[src/rtl/wb_port_arbiter.sv]
// Writeback port arbiter: shares the register-file write port between the in-order
// pipeline (A) and long-latency returns (B), and keeps the pending-write scoreboard.
module wb_port_arbiter #(
  parameter int unsigned XLEN         = 32,
  parameter int unsigned STARVE_LIMIT = 4
) (
  input  logic            clk,
  input  logic            rstf,
  input  logic            issue_valid,
  input  logic [4:0]      issue_rd,
  input  logic [4:0]      rs1,
  input  logic [4:0]      rs2,
  output logic            stall,
  output logic [31:0]     busy,
  input  logic            a_valid,
  output logic            a_ready,
  input  logic [4:0]      a_rd,
  input  logic [XLEN-1:0] a_value,
  input  logic            b_valid,
  output logic            b_ready,
  input  logic [4:0]      b_rd,
  input  logic [XLEN-1:0] b_value,
  output logic            we,
  output logic [4:0]      rd,
  output logic [XLEN-1:0] rdValue,
  output logic [3:0]      starve_cnt
);

  localparam int unsigned CW = 4;
  localparam int unsigned AW = 5;

  logic            grant_a;
  logic            grant_b;
  logic [AW-1:0]   win_rd;
  logic [XLEN-1:0] win_value;
  logic [31:0]     busy_next;
  logic [CW-1:0]   starve_next;

  // A has priority unless B has lost STARVE_LIMIT cycles in a row
  always_comb begin
    grant_b   = b_valid && (!a_valid || (starve_cnt == CW'(STARVE_LIMIT)));
    grant_a   = a_valid && !grant_b;
    win_rd    = grant_b ? b_rd : a_rd;
    win_value = grant_b ? b_value : a_value;
  end

  assign a_ready = grant_a;
  assign b_ready = grant_b;

  assign stall = ((rs1 != '0) && busy[rs1]) || ((rs2 != '0) && busy[rs2]);

  // Set beats clear on the same register: the issuing instruction is the newer producer
  always_comb begin
    busy_next = busy;
    if (we) begin
      busy_next[rd] = 1'b0;
    end
    if (issue_valid && (issue_rd != '0)) begin
      busy_next[issue_rd] = 1'b1;
    end
    busy_next[0] = 1'b0;
  end

  always_comb begin
    starve_next = '0;
    if (b_valid && !grant_b) begin
      if (starve_cnt >= CW'(STARVE_LIMIT)) begin
        starve_next = CW'(STARVE_LIMIT);
      end else begin
        starve_next = starve_cnt + CW'(1);
      end
    end
  end

  // x0 writes are consumed but never reach the register file
  always_ff @(posedge clk or posedge rstf) begin
    if (rstf) begin
      we         <= 1'b0;
      rd         <= '0;
      rdValue    <= '0;
      busy       <= '0;
      starve_cnt <= '0;
    end else begin
      busy       <= busy_next;
      starve_cnt <= starve_next;
      if (grant_a || grant_b) begin
        we      <= (win_rd != '0);
        rd      <= win_rd;
        rdValue <= win_value;
      end else begin
        we <= 1'b0;
      end
    end
  end

endmodule

[config.mk]
export PLATFORM = ihp-sg13g2
export DESIGN_NAME = wb_port_arbiter
export DESIGN_NICKNAME = d
export VERILOG_FILES = /design/src/rtl/wb_port_arbiter.sv
export SDC_FILE = /design/constraint.sdc
export NUM_CORES = 1
export LEC_CHECK = 0
export BUFFER_PORTS_ARGS = -buffer_cell sg13g2_buf_2
export CAP_MARGIN = 30
export CORE_UTILIZATION = 30
export DETAILED_ROUTE_END_ITERATION = 7
export GPL_TIMING_DRIVEN = 0
export SETUP_SLACK_MARGIN = 0.05
export SLEW_MARGIN = 20
export SYNTH_ARGS = -nofsm -noshare
export SYNTH_HDL_FRONTEND = slang
export SYNTH_SLANG_ARGS = --single-unit
[constraint.sdc]
create_clock -name clk -period 1.9 [get_ports clk]
set_input_delay 0.38 -clock clk [delete_from_list [all_inputs] [get_ports clk]]
set_output_delay 0.38 -clock clk [all_outputs]
set_load 0.02 [all_outputs]
==> results_dict.tcl, run 1 <==
set metrics [dict create \
    die_width_um 185 \
    cp_max_fo 8 \
    seqPwrFrac_pct 48.3 \
    vias_per_cell 6.29 \
    start_kind "input port" \
    yosysMostFrequentCell "o21ai_1" \
    area_growth_pct 37.1 \
    fillers 1334 \
    fp.coreArea_um2 22000 \
    post-route-util_pct 42.1 \
    r2r-end "rdValue[22]" \
    grt_pass1_wl_um 28800 \
    power.total_mw 5.65 \
    route.detailed.drc 0 \
    switchingPower_mw 1.39 \
    drv_cap 0 \
    ir_drop_v 0.00659 \
    globalRouteTotalUtil_pct 7.71 \
    status "complete, but fails checks" \
    swShare_pct 24.7 \
    avgSynthCellArea_um2 18.5 \
    grt_max_degree 17 \
    ant_nets 0 \
    cpPeakStageDelay_ns 0.30 \
    crit_required_ns 1.52 \
    p_per_area_nw_per_um2 610 \
    wl_per_cell_um 33.9 \
    cts_sinks 72 \
    drtIter0Drc 235 \
    worstPathCellList "buf_8 -> buf_2 -> mux4_1 -> nor4_1 -> nor2_1 -> o21ai_1 -> o21ai_1 -> buf_2" \
    clk_transition_reported_paths_ns 0.03 \
    fin_nets 671 \
    insertion_delay_ns 0.29 \
    dp.cells 557 \
    dr.pass1.iters 4 \
    yosysTopAreaCellShare_pct 52.3 \
    setup_viol 0 \
    synth_cells 365 \
    synth_area_um2 6750 \
    vias 3666 \
    hold_violations 0 \
    cts_max_level 4 \
    fmax_mhz 580 \
    synthTopCellsByCount "o21ai_1 (99), dfrbpq_1 (72), inv_1 (38)" \
    initial_utilization_pct 30.7 \
    die_area_um2 34200 \
    yosys_warnings 1 \
    ys_top_cells_by_area "dfrbpq_1 (52%), o21ai_1 (13%), mux4_1 (7.9%)" \
    tritoncts "built" \
    worst-r2r-cell-count 9 \
    ioPinCount 171 \
    antenna_found_initial 0 \
    yosysSeqAreaShare_pct 52.3 \
    port_buffers 164 \
    rows 39 \
    hold_depth 3 \
    yosys.area.top_type "dfrbpq_1" \
    cp_slowest_cell "mux4_1" \
    routed_wl_um 19700 \
    cp.arrival_ns 1.35 \
    min_from "a_value[13]" \
    p_int_mw 4.26 \
    cts_buffers 17 \
    slew-limit-headroom_pct 87.6 \
    r2r_setup_slack_ns 0.64 \
    fin_cells 583 \
    drive_above_1_share_pct 35.5 \
    clockPowerShare_pct 31.8 \
    die_y_um 185 \
    end_kind "output port" \
    ys_ff_latch 72 \
    r2r-start "starve_cnt[0]" \
    period_needed_ns 1.73 \
    hpwl_um 16300 \
    grt_pass1_vias 3859 \
    worstMarginPinSlew_ns 0.311 \
    hold_path_end "rdValue[13]" \
    diodes 0 \
    yosysUniqueCellTypes 31 \
    p_leak_nw 867 \
    rsz0062_at_grt "no" \
    place_congestion 0.624 \
    hold_buffers 0 \
    min_period_over_period_pct 90.8 \
    grt-ovfl-total 0 \
    taps 0 \
    combinationalPowerShare_pct 19.9 \
    synth_ff_type "dfrbpq_1" \
    drv_fanout 1 \
    critical_path_class "in -> out" \
    violations "max-fanout violations" \
    holdCritPathClass "in -> reg" \
    fin_skew_ns 0.00285 \
    root_buffer "buf_8" \
    clockBufferDepth 2 \
    slew_viol_final 0 \
]
==> timing repair <==
action | 4_1_cts | 5_1_grt
pin swaps | 1 | 1
hold endpoints to repair | 0 | 0
setup buffers | 0 | 1
endpoints found under the setup margin | 2 | 3
resized for setup | 3 | 3
==> final cells by class <==
class	instances	area (µm²)	share of cell area, %
Timing Repair Buffer	192	1710	18.4
Buffer	21	265	2.86
Sequential cell	72	3530	38.1
Clock inverter	8	43.5	0.470
Tie cell	2	14.5	0.157
Clock buffer	17	749	8.10
Inverter	38	207	2.23
Multi-Input combinational cell	233	2740	29.6
==> routing by layer <==
| metal | routed length, µm | vias up | track usage (%) | part of all wire (%) |
|---|---|---|---|---|
| Metal5 | 0 | - | 0 | 0 |
| Metal4 | 850 | 0 | 0 | 4.3 |
| Metal3 | 10400 | 122 | 14.3 | 53 |
| Metal2 | 8470 | 1715 | 16.7 | 43 |
| Metal1 | - | 1829 | - | - |
==> worst max-delay path: cells and delay by family <==
kind | cells | cell delay (ns)
simple gates | 2 | 0.19
mux | 1 | 0.30
compound gates | 2 | 0.13
buf+inv | 3 | 0.36
==> registers in the layout, indices dropped and copies added, names as in the netlist <==
register and count:
rdValue 32, busy 31, rd 5, starve_cnt 3, we 1
==> through the flow <==
| stage | setup TNS (ns) | setup WS (ns) | hold WS (ns) | instance area, µm² |
|---|---|---|---|---|
| 6_report | 0 | 0.174 | 0.264 | 9260 |
| 3_3_place_gp | -29.95 | -0.442 | 0.307 | 8240 |
| 4_1_cts | 0 | 0.0284 | 0.246 | 9240 |
| 3_5_place_dp | 0 | 0.0268 | 0.317 | 8440 |
| 2_1_floorplan | 0 | 0.0577 | 0.350 | 6760 |
| 5_1_grt | 0 | 0.0728 | 0.245 | 9260 |
==> power by group through the flow <==
stage | clock network (mW) | registers (mW) | logic (mW)
global placement | 0 | 2.74 | 1.08
global route | 1.88 | 2.77 | 1.20
detailed placement | 0 | 2.74 | 1.12
CTS | 1.82 | 2.73 | 1.12
finish | 1.80 | 2.73 | 1.12
floorplan | 0 | 2.87 | 0.430
==> how the worst max path moves through the flow <==
stage,start,endpoint,cells after the start
after floorplan,rstf,busy[10],1
after global placement,rstf,busy[4],2
after detailed placement,rs1[0],stall,8
after CTS,starve_cnt[0],b_ready,8
after global routing,starve_cnt[0],b_ready,8
final,rs1[0],stall,8
==> cell usage in the layout, fill, tap and decap left out, drive strengths merged, types with 2 or more instances in the layout <==
master  count
a21oi       3
a22oi      33
buf       230
dfrbpq     72
inv        46
mux2       13
mux4       14
nand2      14
nand2b      9
nand3       8
nand3b      5
nand4       3
nor2        5
nor2b       9
nor3        7
nor4        4
o21ai      99
or2         2
tielo       2
==> kinds of logic after synthesis <==
family,count (synthesis),share of synthesized area [%]
AOI/OAI and AO/OA,136,19.3
DFF,72,52.3
and+or+nand+nor,69,9.63
buffers and inverters,59,6.99
muxes,27,11.5
xor gates and xnor gates,1,0.215
other,1,0.108
No activity file was read; power rests on OpenSTA's default activity.
==> run 2, diff against run 1 <==
Settings changed: CORE_UTILIZATION 30 to 40, PLACE_DENSITY set to 0.71.
==> run 2 against run 1 <==
Compared with the run above:
- the flow still finishes with violations (max-fanout violations)
- combinational power barely moved
- worst hold slack got worse by 0.042 ns
- global-route usage up 1.5 points
- routed wire length down 6.3%
- clock power fell by 41%
- die area decreased by 21%
- critical path type unchanged
==> results_dict.tcl, run 2 (synthesis gave the netlist of run 1 again) <==
set metrics [dict create \
    drtIter0Drc 237 \
    vias_per_cell 6.24 \
    setup_viol 0 \
    start_kind "input port" \
    ir_drop_v 0.00550 \
    diodes 0 \
    cp_max_fo 8 \
    vias 3630 \
    routed_wl_um 18500 \
    register_area_um2 3530 \
    insertion_delay_ns 0.33 \
    cts_max_level 4 \
    power.total_mw 4.89 \
    violations "max-fanout violations" \
    multi_input_area_um2 2740 \
    p_int_mw 3.63 \
    hold_buffers 0 \
    switchingPower_mw 1.26 \
    route.detailed.drc 0 \
    rows 33 \
    globalRouteTotalUtil_pct 9.20 \
    min_period_over_period_pct 91.1 \
    fp.coreArea_um2 16200 \
    port_buffers 164 \
    period_needed_ns 1.73 \
    hpwl_um 15100 \
    fin_nets 670 \
    tritoncts "built" \
    drt-metal2-wl_um 9010 \
    area_growth_pct 31.7 \
    metal4_length_um 387 \
    rsz0062_at_grt "yes" \
    swShare_pct 25.8 \
    wl_metal3_um 9100 \
    end_kind "output port" \
    antenna_found_initial 0 \
    cts_sinks 72 \
    seqPwrFrac_pct 55.5 \
    grt-ovfl-total 0 \
    dr.pass1.iters 4 \
    critical_path_class "in -> out" \
    grt_max_degree 17 \
    p_leak_nw 518 \
    largest_reg_flops 32 \
    drv_cap 0 \
    largest-register "rdValue" \
    hold_ws_ns 0.222 \
    initial_utilization_pct 41.8 \
    wl_per_cell_um 31.8 \
    fin_skew_ns 0.00406 \
    root_buffer "buf_4" \
    combinationalPowerShare_pct 22.8 \
    mostFrequentLayoutCell "buf_2" \
    p_per_area_nw_per_um2 551 \
    clockPowerShare_pct 21.7 \
    ioPinCount 171 \
    taps 0 \
    status "complete, but fails checks" \
    clk_transition_reported_paths_ns 0.03 \
    ant_nets 0 \
    place_congestion 0.616 \
    drive_above_1_share_pct 35.4 \
    fmax_mhz 578 \
    slew_viol_final 0 \
    holdCritPathClass "in -> reg" \
    grt_pass1_wl_um 27400 \
    grt_pass1_vias 3775 \
    worstMarginPinSlew_ns 0.323 \
    crit_required_ns 1.52 \
    final_cell_mix "buf_2 (175), o21ai_1 (99), dfrbpq_1 (72)" \
    slew-limit-headroom_pct 87.1 \
    die_width_um 165 \
    drv_fanout 1 \
    die_area_um2 27200 \
    largestRegisters "rdValue: 32 flops, busy: 31 flops, rd: 5 flops" \
    clockBufferDepth 2 \
    hold_violations 0 \
    die_y_um 165 \
    fillers 897 \
    cp.arrival_ns 1.35 \
    cts_buffers 17 \
]
[run 2: cell types whose count changed in the layout (fill, tap and decap cells not counted)]
cell	previous run	this run
buf_4	1	2
buf_2	176	175
buf_16	16	0
buf_8	7	22
[run 2: cell type report]
type,instances,share of cell area [%]
Sequential cell,72,39.7
Clock buffer,17,4.41
Tie cell,2,0.163
Clock inverter,8,0.490
Inverter,38,2.33
Timing Repair Buffer,191,19.1
Multi-Input combinational cell,233,30.9
Buffer,21,2.98
[run 2: final timing paths]
check | start | slack (ns) | cells past startpoint | to
min in group asynchronous | rstf | 0.47 | 3 | busy[27]
worst min-delay path | a_value[13] | 0.22 | 3 | rdValue[13]
worst max register to register | starve_cnt[0] | 0.66 | 9 | rdValue[26]
worst max-delay path | rs1[0] | 0.17 | 8 | stall
max in group asynchronous | rstf | 0.85 | 5 | busy[16]
worst min register to register | starve_cnt[2] | 0.32 | 1 | starve_cnt[1]
[run 2: power by group through the flow]
stage / registers (mW) / logic [mW] / clock network, mW
after floorplan: 2.87 / 0.430 / 0
after global placement: 2.74 / 1.07 / 0
after detailed placement: 2.73 / 1.11 / 0
after CTS: 2.72 / 1.12 / 1.08
after global routing: 2.76 / 1.20 / 1.15
final: 2.72 / 1.12 / 1.06
[run 2: repair_timing]
item	4_1_cts	5_1_grt
setup buffers	1	0
cloned	0	0
resized for setup	3	2
pin swaps	1	0
setup endpoints to repair	2	2
[run 2: per-stage QoR]
step                setup slack, ns  TNS, ns  instances  cell area [µm²]  util [%]
floorplan                    0.0577        0        366             6760         -
global placement             -0.414   -28.91        530             8240      51.0
detailed placement           0.0309        0        556             8430      52.2
CTS                          0.0853        0        582             8880      54.9
global route                 0.0445        0        582             8890      55.0
finish                        0.170        0        582             8890      55.0
[run 2: layer usage]
| layer | share of wire [%] | up-vias | global-route usage [%] |
|---|---|---|---|
| Metal1 | - | 1822 | - |
| Metal2 | 49 | 1722 | 21.8 |
| Metal3 | 49 | 84 | 15.6 |
| Metal4 | 2.1 | 2 | 0 |
| Metal5 | 0.043 | - | 0 |
[run 2: critical path, cell delays in order]
cell and delay, ns:
buf_8 0.06, buf_2 0.19, mux4_1 0.29, nor4_1 0.13, nor2_1 0.07, o21ai_1 0.05, o21ai_1 0.07, buf_2 0.10
